$ cat src/rtl/ram_arb_pkg.sv
// Shared definitions for the round-robin RAM arbiter: FSM encoding and default widths.
package ram_arb_pkg;

  // Default geometry. The RAM has 2**DEF_ADDR_W words of DEF_DATA_W bits.
  localparam int DEF_NUM_REQ = 2;
  localparam int DEF_ADDR_W  = 4;
  localparam int DEF_DATA_W  = 8;

  // Every command walks IDLE -> ACCESS -> RESP -> IDLE and never skips a state.
  typedef enum logic [1:0] {
    ST_IDLE   = 2'd0,
    ST_ACCESS = 2'd1,
    ST_RESP   = 2'd2
  } arb_state_t;

endpackage

$ cat src/rtl/rr_pick.sv
// Combinational round-robin picker. The search starts at the requester after the
// last one served (ptr) and wraps, so ptr itself gets the lowest priority.
module rr_pick
  import ram_arb_pkg::*;
#(
  parameter int NUM_REQ = DEF_NUM_REQ,
  parameter int IDX_W   = $clog2(NUM_REQ)
) (
  input  logic [NUM_REQ-1:0] req,
  input  logic [IDX_W-1:0]   ptr,
  output logic [NUM_REQ-1:0] grant,
  output logic [IDX_W-1:0]   idx,
  output logic               any
);

  // The search runs from the far end back towards ptr+1, so the candidate
  // nearest to ptr+1 is written last and wins.
  always_comb begin
    logic [IDX_W-1:0] w_cand;
    grant  = '0;
    idx    = '0;
    any    = |req;
    w_cand = '0;
    for (int k = NUM_REQ; k >= 1; k--) begin
      w_cand = IDX_W'((int'(ptr) + k) % NUM_REQ);
      if (req[w_cand]) begin
        idx = w_cand;
      end
    end
    if (any) begin
      grant[idx] = 1'b1;
    end
  end

endmodule

$ cat src/rtl/ram_arbiter_rr.sv
// Round-robin arbiter that shares one single-port RAM among NUM_REQ requesters.
// Each accepted command takes three cycles: accept (IDLE), RAM strobe (ACCESS)
// and response (RESP).
module ram_arbiter_rr
  import ram_arb_pkg::*;
#(
  parameter int NUM_REQ = DEF_NUM_REQ,
  parameter int ADDR_W  = DEF_ADDR_W,
  parameter int DATA_W  = DEF_DATA_W
) (
  input  logic                          clk,
  input  logic                          rst,
  input  logic [NUM_REQ-1:0]            req_valid,
  input  logic [NUM_REQ-1:0]            req_we,
  input  logic [NUM_REQ*ADDR_W-1:0]     req_addr,
  input  logic [NUM_REQ*DATA_W-1:0]     req_wdata,
  output logic [NUM_REQ-1:0]            req_ready,
  output logic                          rsp_valid,
  output logic [$clog2(NUM_REQ)-1:0]    rsp_id,
  output logic [DATA_W-1:0]             rsp_rdata,
  output logic                          busy,
  output logic                          ram_cs,
  output logic                          ram_read,
  output logic                          ram_write,
  output logic [ADDR_W-1:0]             ram_address,
  output logic [DATA_W-1:0]             ram_data_in,
  input  logic [DATA_W-1:0]             ram_data_out
);

  localparam int IDX_W = $clog2(NUM_REQ);

  arb_state_t r_state;
  arb_state_t w_state_next;

  logic [NUM_REQ-1:0] w_grant;
  logic [IDX_W-1:0]   w_win_idx;
  logic               w_any;
  logic               w_hs;

  logic [ADDR_W-1:0]  w_addr  [NUM_REQ];
  logic [DATA_W-1:0]  w_wdata [NUM_REQ];
  logic [ADDR_W-1:0]  w_sel_addr;
  logic [DATA_W-1:0]  w_sel_wdata;
  logic               w_sel_we;

  logic [IDX_W-1:0]   r_ptr;
  logic [IDX_W-1:0]   r_id;
  logic               r_we;
  logic [DATA_W-1:0]  r_rdata;
  logic               r_ram_cs;
  logic               r_ram_read;
  logic               r_ram_write;
  logic [ADDR_W-1:0]  r_ram_address;
  logic [DATA_W-1:0]  r_ram_data_in;

  // Unpack the flattened command buses into per-requester slices.
  genvar gi;
  generate
    for (gi = 0; gi < NUM_REQ; gi++) begin : g_unpack
      assign w_addr[gi]  = req_addr[gi*ADDR_W +: ADDR_W];
      assign w_wdata[gi] = req_wdata[gi*DATA_W +: DATA_W];
    end
  endgenerate

  rr_pick #(
    .NUM_REQ (NUM_REQ),
    .IDX_W   (IDX_W)
  ) u_pick (
    .req   (req_valid),
    .ptr   (r_ptr),
    .grant (w_grant),
    .idx   (w_win_idx),
    .any   (w_any)
  );

  assign w_sel_addr  = w_addr[w_win_idx];
  assign w_sel_wdata = w_wdata[w_win_idx];
  assign w_sel_we    = req_we[w_win_idx];

  // Offers go out only in IDLE; a request that stays valid through ACCESS/RESP
  // simply competes again in the next IDLE cycle.
  assign req_ready = (r_state == ST_IDLE) ? w_grant : '0;
  assign w_hs      = (r_state == ST_IDLE) && w_any;

  // State register.
  always_ff @(posedge clk) begin
    if (rst) begin
      r_state <= ST_IDLE;
    end else begin
      r_state <= w_state_next;
    end
  end

  // Next-state logic: the fixed three-step sequence, leaving IDLE only on a handshake.
  always_comb begin
    w_state_next = r_state;
    case (r_state)
      ST_IDLE:   if (w_hs) w_state_next = ST_ACCESS;
      ST_ACCESS: w_state_next = ST_RESP;
      ST_RESP:   w_state_next = ST_IDLE;
      default:   w_state_next = ST_IDLE;
    endcase
  end

  // Command latch, priority pointer and RAM-side registers. The strobes are
  // loaded on the handshake edge, so they are high for exactly the ACCESS cycle.
  always_ff @(posedge clk) begin
    if (rst) begin
      r_ptr         <= IDX_W'(NUM_REQ - 1);
      r_id          <= '0;
      r_we          <= 1'b0;
      r_ram_cs      <= 1'b0;
      r_ram_read    <= 1'b0;
      r_ram_write   <= 1'b0;
      r_ram_address <= '0;
      r_ram_data_in <= '0;
    end else begin
      r_ram_cs    <= w_hs;
      r_ram_read  <= w_hs & ~w_sel_we;
      r_ram_write <= w_hs & w_sel_we;
      if (w_hs) begin
        r_ptr         <= w_win_idx;
        r_id          <= w_win_idx;
        r_we          <= w_sel_we;
        r_ram_address <= w_sel_addr;
        r_ram_data_in <= w_sel_wdata;
      end
    end
  end

  // Keep the last read result so rsp_rdata holds steady after a read and across writes.
  always_ff @(posedge clk) begin
    if (rst) begin
      r_rdata <= '0;
    end else if (r_state == ST_RESP && !r_we) begin
      r_rdata <= ram_data_out;
    end
  end

  // The RAM registers its output on the edge that ends ACCESS, so during RESP
  // the fresh word is presented directly; afterwards the captured copy is shown.
  assign rsp_rdata   = (r_state == ST_RESP && !r_we) ? ram_data_out : r_rdata;
  assign rsp_valid   = (r_state == ST_RESP);
  assign rsp_id      = r_id;
  assign busy        = (r_state != ST_IDLE);
  assign ram_cs      = r_ram_cs;
  assign ram_read    = r_ram_read;
  assign ram_write   = r_ram_write;
  assign ram_address = r_ram_address;
  assign ram_data_in = r_ram_data_in;

endmodule

$ cat config.mk
export PLATFORM = ihp-sg13g2
export DESIGN_NAME = ram_arbiter_rr
export DESIGN_NICKNAME = d
export VERILOG_FILES = /design/src/rtl/ram_arb_pkg.sv /design/src/rtl/rr_pick.sv /design/src/rtl/ram_arbiter_rr.sv
export SDC_FILE = /design/constraint.sdc
export NUM_CORES = 1
export LEC_CHECK = 0
export ABC_CLOCK_PERIOD_IN_PS = 1500
export BUFFER_PORTS_ARGS = -buffer_cell sg13g2_buf_2
export CAP_MARGIN = 20
export CELL_PAD_IN_SITES_DETAIL_PLACEMENT = 1
export CELL_PAD_IN_SITES_GLOBAL_PLACEMENT = 2
export CORE_MARGIN = 24
export CORE_UTILIZATION = 32
export DETAILED_ROUTE_END_ITERATION = 7
export PLACE_DENSITY = 0.84
export SLEW_MARGIN = 10
export SYNTH_ARGS = -nofsm -noshare
export SYNTH_HDL_FRONTEND = slang
export SYNTH_SLANG_ARGS = --single-unit
$ cat constraint.sdc
create_clock -name clk -period 1.5 [get_ports clk]
set_clock_uncertainty 0.15 [all_clocks]
set_input_delay 0.075 -clock clk [delete_from_list [all_inputs] [get_ports clk]]
set_output_delay 0.075 -clock clk [all_outputs]
set_load 0.1 [all_outputs]
* Word-level counts from Yosys, hierarchy flattened
Index checks and enable logic that the tools add are counted.
Operators by class: add/subtract/negate cells 2, $mul 0, divide/modulo/power cells 0, $lt $le $gt $ge 5, equality and inequality tests 3, shifts and indexed selects 0, mux-type cells 21, bitwise operators 4, reductions and logical operators 7
Operators with widths (count):
- two-way mux 8 bit | 4
- two-way mux 4 bit | 3
- two-way mux 1 bit | 9
- < comparator 1 x 2 -> 1 bit, second input constant | 3
- two-way mux 2 bit | 3
- case mux 2 bit (2 select lines) | 1
- logical AND 1 bit | 3
- adder 1 bit, second input constant | 2
- bitwise AND 1 bit | 2
- == test 2 x 1 -> 1 bit, second input constant | 1
- == test 2 bit, second input constant | 1
- >= comparator 2 bit, second input constant | 1
- logical NOT 2 bit | 1
- inequality test 2 bit, second input constant | 1
- inverter 1 -> 2 bit | 1
- nonzero test 2 bit | 1
- OR reduction 2 bit | 1
- demux 1 bit (select 1 bit) | 1
- >= comparator 1 bit, second input constant | 1
- logical NOT 1 bit | 1
- inverter 1 bit | 1
Word-level totals: flip-flop bits (word level) 28, latch bits 0, memory bits (writable) 0, memory bits (read-only) 0, output and inout bits 28, memories 0

* Logic depth before layout (Yosys ltp)
Gate-level depths: netlist of the first run.
depth in word-level cells 11, depth in mapped cells 6, gate-level depth less buffers 4

* Modules after synthesis
Synthesis of the first run repeated with hierarchy kept, for this count alone.
Second synthesis, totals: cells, all modules 151, area, all modules 2834.1 um^2
Modules (own cells, without submodules):
- ram_arbiter_rr | times used 1, cells each 145, area each 2785.1 um^2, sequential area each 1371.7 um^2
- rr_pick | times used 1, cells each 6, area each 49.0 um^2, sequential area each 0.0 um^2

* Worst setup path after synthesis of the first run
OpenSTA, ideal clock, no wires.
path kind reg-to-reg, from register r_state[1], to register r_rdata[0], setup time 122 ps, arrival time 1298 ps, required time 1228 ps, slack -70 ps, stages on the path, launching flop included 6, path buffers 1, path through dfrbpq_1 > nor2b_2 > and2_2 > buf_8 > mux2_2 > nor2b_1
On the way: longest elaborated chain between the ends 3
RTL lines:
- start: declaration | line ram_arbiter_rr.sv:32 | arb_state_t r_state;
- start signal: assignment | line ram_arbiter_rr.sv:90 | r_state <= w_state_next;
- == test 2 bit
- named net rsp_valid | line ram_arbiter_rr.sv:18 | output logic rsp_valid,
- logical AND 1 bit | line ram_arbiter_rr.sv:135 | end else if (r_state == ST_RESP && !r_we) begin
- two-way mux 8 bit
- named net rsp_rdata[0] | line ram_arbiter_rr.sv:20 | output logic [DATA_W-1:0] rsp_rdata,
- end signal: assignment | line ram_arbiter_rr.sv:136 | r_rdata <= ram_data_out;
- end: declaration | line ram_arbiter_rr.sv:49 | logic [DATA_W-1:0] r_rdata;
The timed path passes the listed nets, and every way through them passes these cells. A chain may end at the register's enable or synchronous reset.

* Worst setup path after layout of the first run
from register r_state[0], to register r_ram_address[1], in the netlist ram_address[1]
On the way: longest elaborated chain between the ends 2
RTL lines:
- logical NOT 2 bit | line ram_arbiter_rr.sv:83 | assign w_hs = (r_state == ST_IDLE) && w_any;
- logical AND 1 bit | line ram_arbiter_rr.sv:83
- end signal: assignment | line ram_arbiter_rr.sv:125 | r_ram_address <= w_sel_addr;
- end: declaration | line ram_arbiter_rr.sv:53 | logic [ADDR_W-1:0] r_ram_address;
No other way between the ends.

==> results.yml, run 1 <==
floorplan:
  nWellTaps: 0
  initial_core_util_pct: 34.3
  core.rowCount: 21
  die_height_um: 133
  io_pins: 66
  core_mm2: 0.00671
  fp.dieArea_mm2: 0.0176
  die_w_um: 133
detailed_routing:
  dr_wl_metal3_um: 2760
  dr_wl_metal4_um: 35
  routed_wl_um: 6670
  vias: 1176
  wl_metal2_um: 3880
  wl_per_cell_um: 27.3
  drc: 0
  dr.pass1.iters: 4
  final_antenna_net_count: 0
  viasPerCell: 4.82
  drt_iter0_markers: 31
sta:
  slew_viol_final: 0
  finalSetupViolCount: 0
  hold_viol: 0
  period_minus_slack_ns: 1.44
  final.setup.tns_ns: 0
  relSlewSlack_pct: 91.0
  drv_fanout: 0
  fin_crit_sh_pct: 96.0
  max_slew.worst_pin.slew_ns: 0.225
  rsz0062_at_grt: "no"
  timing.final.ws_setup_ns: 0.0597
  clock.fmax_ghz: 0.694
yosys:
  yosysUniqueCellTypes: 22
  synth_seq_cells: 28
  syn_inst: 117
  syn_avg_cell_area_um2: 19.7
  seq_area_frac_synth_pct: 59.6
  yosys_warnings: 1
  syn_area_mm2: 0.00230
worst_setup_path:
  critical_path_buf_inv_count: 2
  path_delay_family: "buffers and inverters"
  cpMaxStageDelayCell: "dlygate4sd3_1"
  critical_path_required_ns: 1.43
  worst_setup_path_start_kind: "flip-flop"
  r2r-start: "r_state[0]"
  endpoint_kind: "flip-flop"
  critPathLaunch: "r_state[0]"
  path_class: "reg2reg"
  cp.arrival_ns: 1.37
  crit_fanout: 5
  cp_cell_sequence: "nor2_2 -> o21ai_1 -> buf_1 -> a22oi_1 -> a21oi_1 -> dlygate4sd3_1"
  crit_path_max_incr_delay_ns: 0.40
placed_design:
  port_buffers: 65
  globalplace.congestion: 0.564
  dpl-instance-area_mm2: 0.00302
  place_ws_ns: 0.240
  dp_hpwl_um: 4820
final_layout:
  fin_nets: 281
  drive_gt1_share_pct: 34.8
  postLayoutCellArea_mm2: 0.00357
  n_antenna_cell: 0
  area_growth_syn_to_layout_pct: 55.0
  fillers: 459
global_route:
  grt.overflow.total: 0
  antenna_found_initial: 0
  grt_max_degree: 9
  grt_pass1_wl_um: 9790
  first_global_vias: 1315
  grt_util_all_layers_pct: 5.22
hold_path:
  hp-start: "req_we[0]"
  min-delay-path-class: "in2reg"
outcome:
  status: "finished, final reports clean"
pwr:
  power.density_mw_per_mm2: 519
  vdd_drop_max_mv: 2.67
  p_leak_nw: 199
clocking:
  htreeDepth: 2
  cts_sinks: 28
  cts_made_buffers: 5
  cts_tree: "built"
  clock_latency_ns: 0.20
  cts.path.max_buffers: 2
  cts-root-buf: "buf_4"
  clk_pin_slew_ns: 0.05
job:
  maxCapViolations: 0
-- cell families after synthesis --
kind of cell,share of synthesized area [%]
buf+inv,6.23
flops,59.6
simple gates,14.5
other cells,0.316
compound gates,12.4
mux,6.94
-- layout make-up --
| class | instances | area, µm² | share of cell area [%] |
|---|---|---|---|
| Timing Repair Buffer | 101 | 1100 | 30.7 |
| Sequential cell | 28 | 1370 | 38.5 |
| Tie cell | 28 | 203 | 5.70 |
| Multi-Input combinational cell | 75 | 778 | 21.8 |
| Clock buffer | 8 | 94.3 | 2.64 |
| Inverter | 4 | 21.8 | 0.610 |
-- cell usage after synthesis (all sizes together) --
cell    instances  area [µm²]
dfrbpq         28        1370
a21oi          16         145
nand2          13        94.3
a22oi          12         130
nor2b          11         103
buf             9         122
mux2            8         160
inv             4        21.8
nor2            4        32.7
and3            3        38.1
and2            2        20.0
nand2b          2        18.1
nor3            2        18.1
o21ai           1        9.07
or2             1        9.07
tiehi           1        7.26
-- flip-flops by register name, indices dropped and copies added, names as in the netlist --
| name | flops |
|---|---|
| ram_read | 1 |
| r_we | 1 |
| ram_address | 4 |
| ram_write | 1 |
| r_state | 2 |
| ram_data_in | 8 |
| rsp_id | 1 |
| ram_cs | 1 |
| r_ptr | 1 |
| r_rdata | 8 |
-- worst min-delay path, stage by stage --
cell,delay [ns]
buf_2,0.05
inv_1,0.03
a21oi_1,0.06
or2_1,0.09
nor2b_1,0.03
-- placed cells by master (no fill, tap or decap), types with 2 or more instances in the layout --
cell type,count
buf_2,66
tiehi,28
dfrbpq_1,27
dlygate4sd3_1,26
a21oi_1,16
nand2_1,13
a22oi_1,12
buf_1,11
nor2b_1,10
mux2_2,8
buf_4,6
inv_1,4
nor2_1,3
nand2b_1,2
and3_1,2
nor3_1,2
-- final timing paths --
path	depth (start not counted)	to	slack [ns]
setup / recovery	6	ram_address[1]	0.06
hold / removal	5	ram_read	0.01
setup reg to reg	6	ram_address[1]	0.06
hold reg to reg	1	r_state[1]	0.13
-- per-layer routing --
| layer | up-vias | GRT usage (%) | part of all wire, % |
|---|---|---|---|
| Metal3 | 8 | 7.67 | 41 |
| Metal5 | - | 0 | 0 |
| Metal1 | 648 | - | - |
| Metal2 | 520 | 13.9 | 58 |
| Metal4 | 0 | 0 | 0.52 |
-- stage by stage --
step / hold slack [ns] / total power [mW] / util, % / std cells
after floorplan: 0.0348 / 1.40 / - / 144
after global placement: 0.0900 / 1.49 / 45.0 / 207
after detailed placement: 0.0952 / 1.50 / 45.0 / 207
after CTS: 0.00663 / 1.85 / 52.5 / 240
after global routing: 0.00689 / 1.92 / 53.2 / 244
final: 0.0147 / 1.85 / 53.2 / 244
-- report_power, final --
part / switching (mW) / internal [mW]
clock: 0.169 / 0.146
combinational: 0.303 / 0.148
sequential: 0.0158 / 1.07
-- timing repair --
action / 4_1_cts / 5_1_grt
setup buffers: 0 / 3
hold buffers: 25 / 1
gates resized for setup: 0 / 3
endpoints found under the hold margin: 12 / 1
setup endpoints to repair: 0 / 5
Power figures use the tool's default switching activity.
==> inputs of run 2 (changes only) <==
- ABC_AREA: default -> 1
- CTS_BUF_LIST: default -> sg13g2_buf_4 sg13g2_buf_8
- PLACE_DENSITY: 0.84 -> 0.86
==> run 2 against run 1 <==
Effect of this change:
- clock power shrank 12%
- synthesized cell count grew 44%
- maximum frequency grew 3.6%
- hold slack lost 0.012 ns
- critical path depth grew 1
- global-route usage shrank 0.29 points
- highest routed layer unchanged
- synthesized area grew 9.3%
==> results.yml, run 2 <==
pwr:
  swShare_pct: 28.2
  p_sw_mw: 0.530
  vdd_drop_max_mv: 6.65
  power.density_mw_per_mm2: 500
  p_comb_share_pct: 27.1
  p_leak_nw: 221
  internal_power_mw: 1.35
  clkPwrFrac_pct: 14.8
  total_power_mw: 1.88
  sequentialPowerShare_pct: 58.1
final_layout:
  area_growth_syn_to_layout_pct: 49.2
  fin_util_pct: 51.1
  fillers: 535
  stdcell_count: 293
  postLayoutCellArea_mm2: 0.00375
  fin_nets: 333
  drive_gt1_share_pct: 27.6
  final_common_cell: "buf_2"
  final_cell_mix: "buf_2 (68), nand2_1 (51), dfrbpq_1 (28), tiehi (28), dlygate4sd3_1 (21)"
  n_antenna_cell: 0
placed_design:
  place_ws_ns: 0.343
  port_buffers: 65
  numPlacedInstances: 265
  dp_hpwl_um: 5450
  dpl-instance-area_mm2: 0.00331
  globalplace.congestion: 0.483
floorplan:
  core.rowCount: 22
  fp.dieArea_mm2: 0.0187
  initial_core_util_pct: 34.2
  die_w_um: 137
  io_pins: 66
  nWellTaps: 0
  core_mm2: 0.00734
  die_height_um: 137
detailed_routing:
  drc: 0
  vias: 1327
  viasPerCell: 4.53
  drt_iter0_markers: 32
  final_antenna_net_count: 0
  routed_wl_um: 6760
  wl_per_cell_um: 23.1
  dr.pass1.iters: 4
yosys:
  yosys_warnings: 1
  synth_top_area_share_pct: 54.5
  yosysUniqueCellTypes: 19
  synth_seq_cells: 28
  synth_flop_cell: "dfrbpq_1"
  synth_common_cells: "nand2_1 (51), dfrbpq_1 (28), inv_1 (14), nand3_1 (14), a21oi_1 (13)"
  syn_inst: 169
  synth_most_common_cell: "nand2_1"
  yosysTopAreaCell: "dfrbpq_1"
  syn_area_mm2: 0.00251
  seq_area_frac_synth_pct: 54.5
  synthTopCellsByArea: "dfrbpq_1 (55%), nand2_1 (15%), nand3_1 (5.1%), a21oi_1 (4.7%), o21ai_1 (4.0%)"
  syn_avg_cell_area_um2: 14.9
hold_path:
  min-delay-path-class: "in2reg"
  min_path_cells: 5
worst_setup_path:
  reg2reg_setup_slack_ns: 0.12
  cp.arrival_ns: 1.16
  critical_path_required_ns: 1.27
  path_class: "reg2out"
  crit_fanout: 8
  worst_setup_path_start_kind: "flip-flop"
  ff2ff_path_depth: 8
  endpoint_kind: "output port"
sta:
  hold_viol: 0
  final.setup.tns_ns: 0
  timing.final.ws_setup_ns: 0.110
  slew_viol_final: 0
  finalSetupViolCount: 0
  period_minus_slack_ns: 1.39
  relSlewSlack_pct: 87.1
  fin_crit_sh_pct: 92.7
  whs_ns: 0.00279
  max_slew.worst_pin.slew_ns: 0.324
  rsz0062_at_grt: "no"
  clock.fmax_ghz: 0.719
  drv_fanout: 0
clocking:
  cts_made_buffers: 5
  cts.path.max_buffers: 2
  cts-root-buf: "buf_4"
  cts_sinks: 28
  clock_latency_ns: 0.20
  htreeDepth: 2
  clk_pin_slew_ns: 0.05
  cts_tree: "built"
global_route:
  first_global_vias: 1438
  antenna_found_initial: 0
  grt_max_degree: 9
  use_metal2_pct: 13.9
  grt_util_metal3_pct: 6.67
  grt_pass1_wl_um: 9930
  grt_util_all_layers_pct: 4.92
  top_usage_layer: "Metal2"
  grtUsagemetal4_pct: 0
  grt.overflow.total: 0
job:
  maxCapViolations: 0
outcome:
  status: "finished, final reports clean"
[run 2: changes by cell type after synthesis, moves of 7 or more]
cell / previous run / this run
nand2_1: 13 / 51
nand2b_1: 2 / 9
nand3_1: 0 / 14
mux2_2: 8 / 0
a22oi_1: 12 / 0
inv_1: 4 / 14
nor2b_1: 10 / 1
nor2_1: 3 / 10
o21ai_1: 1 / 11
[run 2: power by group through the flow]
stage	sequential (mW)	clock (mW)	combinational, mW
after global placement	1.10	0	0.467
after detailed placement	1.10	0	0.471
after global routing	1.09	0.321	0.547
final	1.09	0.278	0.509
after floorplan	1.22	0	0.231
after CTS	1.09	0.291	0.514
[run 2: kinds of logic (layout without fill, tap and decap cells)]
kind of cell	after synthesis	in the layout	share of synthesized area, %
buf+inv	24	121	7.07
flops	28	28	54.5
simple gates	92	92	29.4
compound gates	24	24	8.66
other cells	1	28	0.289
[run 2: per-layer routing]
layer,routed length [µm],part of all wire [%]
Metal2,4190,62
Metal3,2540,38
Metal4,34,0.50
Metal5,0,0
[run 2: final cells by class]
class | count | area, µm² | share of cell area, %
tie cells | 28 | 203 | 5.42
clock buffers | 5 | 72.6 | 1.93
repair buffers | 101 | 1050 | 28.1
flip-flops and latches | 28 | 1370 | 36.6
multi-input cells | 116 | 962 | 25.6
inverters | 15 | 88.9 | 2.37
[run 2: path summary, 6_finish.rpt]
path | start | end
min | req_wdata[9] | ram_data_in[1]
min reg2reg | ram_address[1] | ram_address[1]
max | r_state[1] | rsp_rdata[0]
max reg2reg | r_ptr | ram_address[0]
[run 2: worst max-delay path, stage by stage (launching register included)]
cell and delay, ns:
dfrbpq_1 0.20, inv_1 0.05, nor2_2 0.07, nand2b_2 0.07, buf_1 0.15, o21ai_1 0.18, inv_1 0.06, buf_2 0.20
[run 2: timing repair]
action,CTS,global route
endpoints found under the setup margin,0,5
hold buffers,22,0
resized for setup,0,3
hold endpoints to repair,20,0
setup buffers,0,1
==> inputs of run 3 (changes only) <==
- PLACE_DENSITY: 0.86 -> default
- PLACE_DENSITY_LB_ADDON: default -> 0.1
==> run 3 against run 2 <==
Effect of this change:
- sequential power about the same
- cell area decreased by 0.53%
- combinational power barely moved
- sequential share of layout area increased by 0.20 points
- final cell count shrank 1.0%
- register-to-register slack improved by 0.02 ns
- largest cell class unchanged
- highest routed layer unchanged
==> results.yml, run 3 (synthesized netlist as in run 2, its figures left out) <==
outcome:
  status: "finished, final reports clean"
sta:
  clock.fmax_ghz: 0.733
  relSlewSlack_pct: 88.2
  finalSetupViolCount: 0
  max_slew.worst_pin.slew_ns: 0.296
  rsz0062_at_grt: "no"
  hold_viol: 0
  drv_fanout: 0
  slew_viol_final: 0
  fin_crit_sh_pct: 90.9
  period_minus_slack_ns: 1.36
  final.setup.tns_ns: 0
job:
  maxCapViolations: 0
detailed_routing:
  dr.pass1.iters: 4
  wl_metal2_um: 3830
  dr_wl_metal3_um: 2930
  dr_wl_metal4_um: 3
  final_antenna_net_count: 0
  wl_per_cell_um: 23.3
  viasPerCell: 4.61
  vias: 1336
  drt_iter0_markers: 48
  routed_wl_um: 6760
  drc: 0
placed_design:
  dpl-instance-area_mm2: 0.00331
  port_buffers: 65
  dp_hpwl_um: 5420
  globalplace.congestion: 0.523
  numPlacedInstances: 264
final_layout:
  regArea_mm2: 0.00137
  drive_gt1_share_pct: 28.6
  stdcell_count: 290
  multiInputGateArea_um2: 962
  final_cell_mix: "buf_2 (69), nand2_1 (51), dfrbpq_1 (28), tiehi (28), dlygate4sd3_1 (21)"
  fillers: 531
  n_antenna_cell: 0
  fin_util_pct: 50.8
  area_growth_syn_to_layout_pct: 48.4
  final_common_cell: "buf_2"
  fin_nets: 330
  postLayoutCellArea_mm2: 0.00373
worst_setup_path:
  worst_setup_path_start_kind: "flip-flop"
  crit_fanout: 7
  crit_path_max_incr_delay_ns: 0.36
  path_common_cell: "nand2_1"
  cp.arrival_ns: 1.28
  endpoint_kind: "flip-flop"
  path_class: "reg2reg"
  cpMaxStageDelayCell: "dlygate4sd3_1"
  r2r-end: "ram_address[1]"
  ff2ff_path_depth: 8
  reg2reg_setup_slack_ns: 0.14
  critical_path_required_ns: 1.42
  r2r-start: "r_ptr"
  cp_cell_sequence: "nand2_2 -> nand2_2 -> buf_2 -> nand2_1 -> nand2_1 -> dlygate4sd3_1 -> nand2_1 -> a21oi_1"
floorplan:
  die_height_um: 137
  fp.dieArea_mm2: 0.0187
  nWellTaps: 0
  io_pins: 66
  core.rowCount: 22
  die_w_um: 137
  core_mm2: 0.00734
  initial_core_util_pct: 34.2
pwr:
  p_leak_nw: 220
  sequentialPowerShare_pct: 58.2
  power.density_mw_per_mm2: 502
  total_power_mw: 1.87
  internal_power_mw: 1.35
  vdd_drop_max_mv: 4.42
  swShare_pct: 28.0
  p_comb_share_pct: 27.3
  clkPwrFrac_pct: 14.5
  p_sw_mw: 0.526
global_route:
  grt_max_degree: 9
  grt_util_all_layers_pct: 5.02
  antenna_found_initial: 0
  first_global_vias: 1512
  grt.overflow.total: 0
  grt_pass1_wl_um: 10100
clocking:
  cts_setup_buffers: 0
  clock_latency_ns: 0.19
  clk_pin_slew_ns: 0.05
  htreeDepth: 2
  cts_tree: "built"
  cts_made_buffers: 5
  cts_sinks: 28
  cts-root-buf: "buf_4"
  cts.path.max_buffers: 2
hold_path:
  hold_path_end: "r_rdata[4]"
  min-delay-path-class: "in2reg"
  min_path_cells: 3
  hp-start: "ram_data_out[4]"
run 3: changes by cell type in the layout (fill, tap and decap cells not counted):
| cell | previous run | this run |
|---|---|---|
| buf_1 | 11 | 7 |
| buf_2 | 68 | 69 |
| buf_4 | 5 | 6 |
| dlygate4sd2_1 | 1 | 0 |
run 3: power groups by stage:
stage	Sequential [mW]	Combinational, mW	Clock [mW]
floorplan	1.22	0.231	0
global placement	1.11	0.467	0
detailed placement	1.11	0.471	0
CTS	1.09	0.513	0.284
global route	1.09	0.549	0.313
finish	1.09	0.512	0.272
run 3: area by class of cell:
| class | instances | area share (%) |
|---|---|---|
| multi-input combinational | 116 | 25.8 |
| tie | 28 | 5.44 |
| inverter | 15 | 2.38 |
| sequential | 28 | 36.8 |
| clock buffer | 5 | 1.94 |
| timing repair buffer | 98 | 27.7 |
run 3: what timing repair did:
action | CTS | global route
hold buffers | 21 | 0
hold endpoints to repair | 17 | 0
endpoints found under the setup margin | 0 | 8
resized for setup | 0 | 3
run 3: worst max-delay path: cells and delay by family, from the launching register on:
family	cells	cell delay [ns]
AND/OR/NAND/NOR	5	0.34
flip-flops	1	0.20
buffers and inverters	2	0.48
AO/OA/AOI/OAI	1	0.06
run 3: worst max path at each step:
stage                      start             end  slack [ns]  cells after the start
floorplan             r_state[1]    rsp_rdata[1]      -0.009                      7
global placement      r_state[1]    rsp_rdata[4]        0.30                      7
detailed placement  req_valid[1]  ram_data_in[1]        0.27                      6
CTS                   r_state[1]    rsp_rdata[1]        0.08                      8
global route          r_state[1]    rsp_rdata[2]       0.008                      7
finish                     r_ptr  ram_address[1]        0.14                      8
run 3: stage by stage:
step	hold WS, ns	setup WS [ns]
final	0.00391	0.136
after global routing	0.00518	0.00757
after CTS	0.000956	0.0804
after detailed placement	0.139	0.273
after global placement	0.144	0.303
after floorplan	-0.0223	-0.00946
run 3: layer usage:
layer | GRT usage, % | part of all wire (%) | up-vias
Metal1 | - | - | 768
Metal2 | 12.3 | 57 | 566
Metal3 | 8.20 | 43 | 2
Metal4 | 0 | 0.044 | 0
Metal5 | 0 | 0 | -
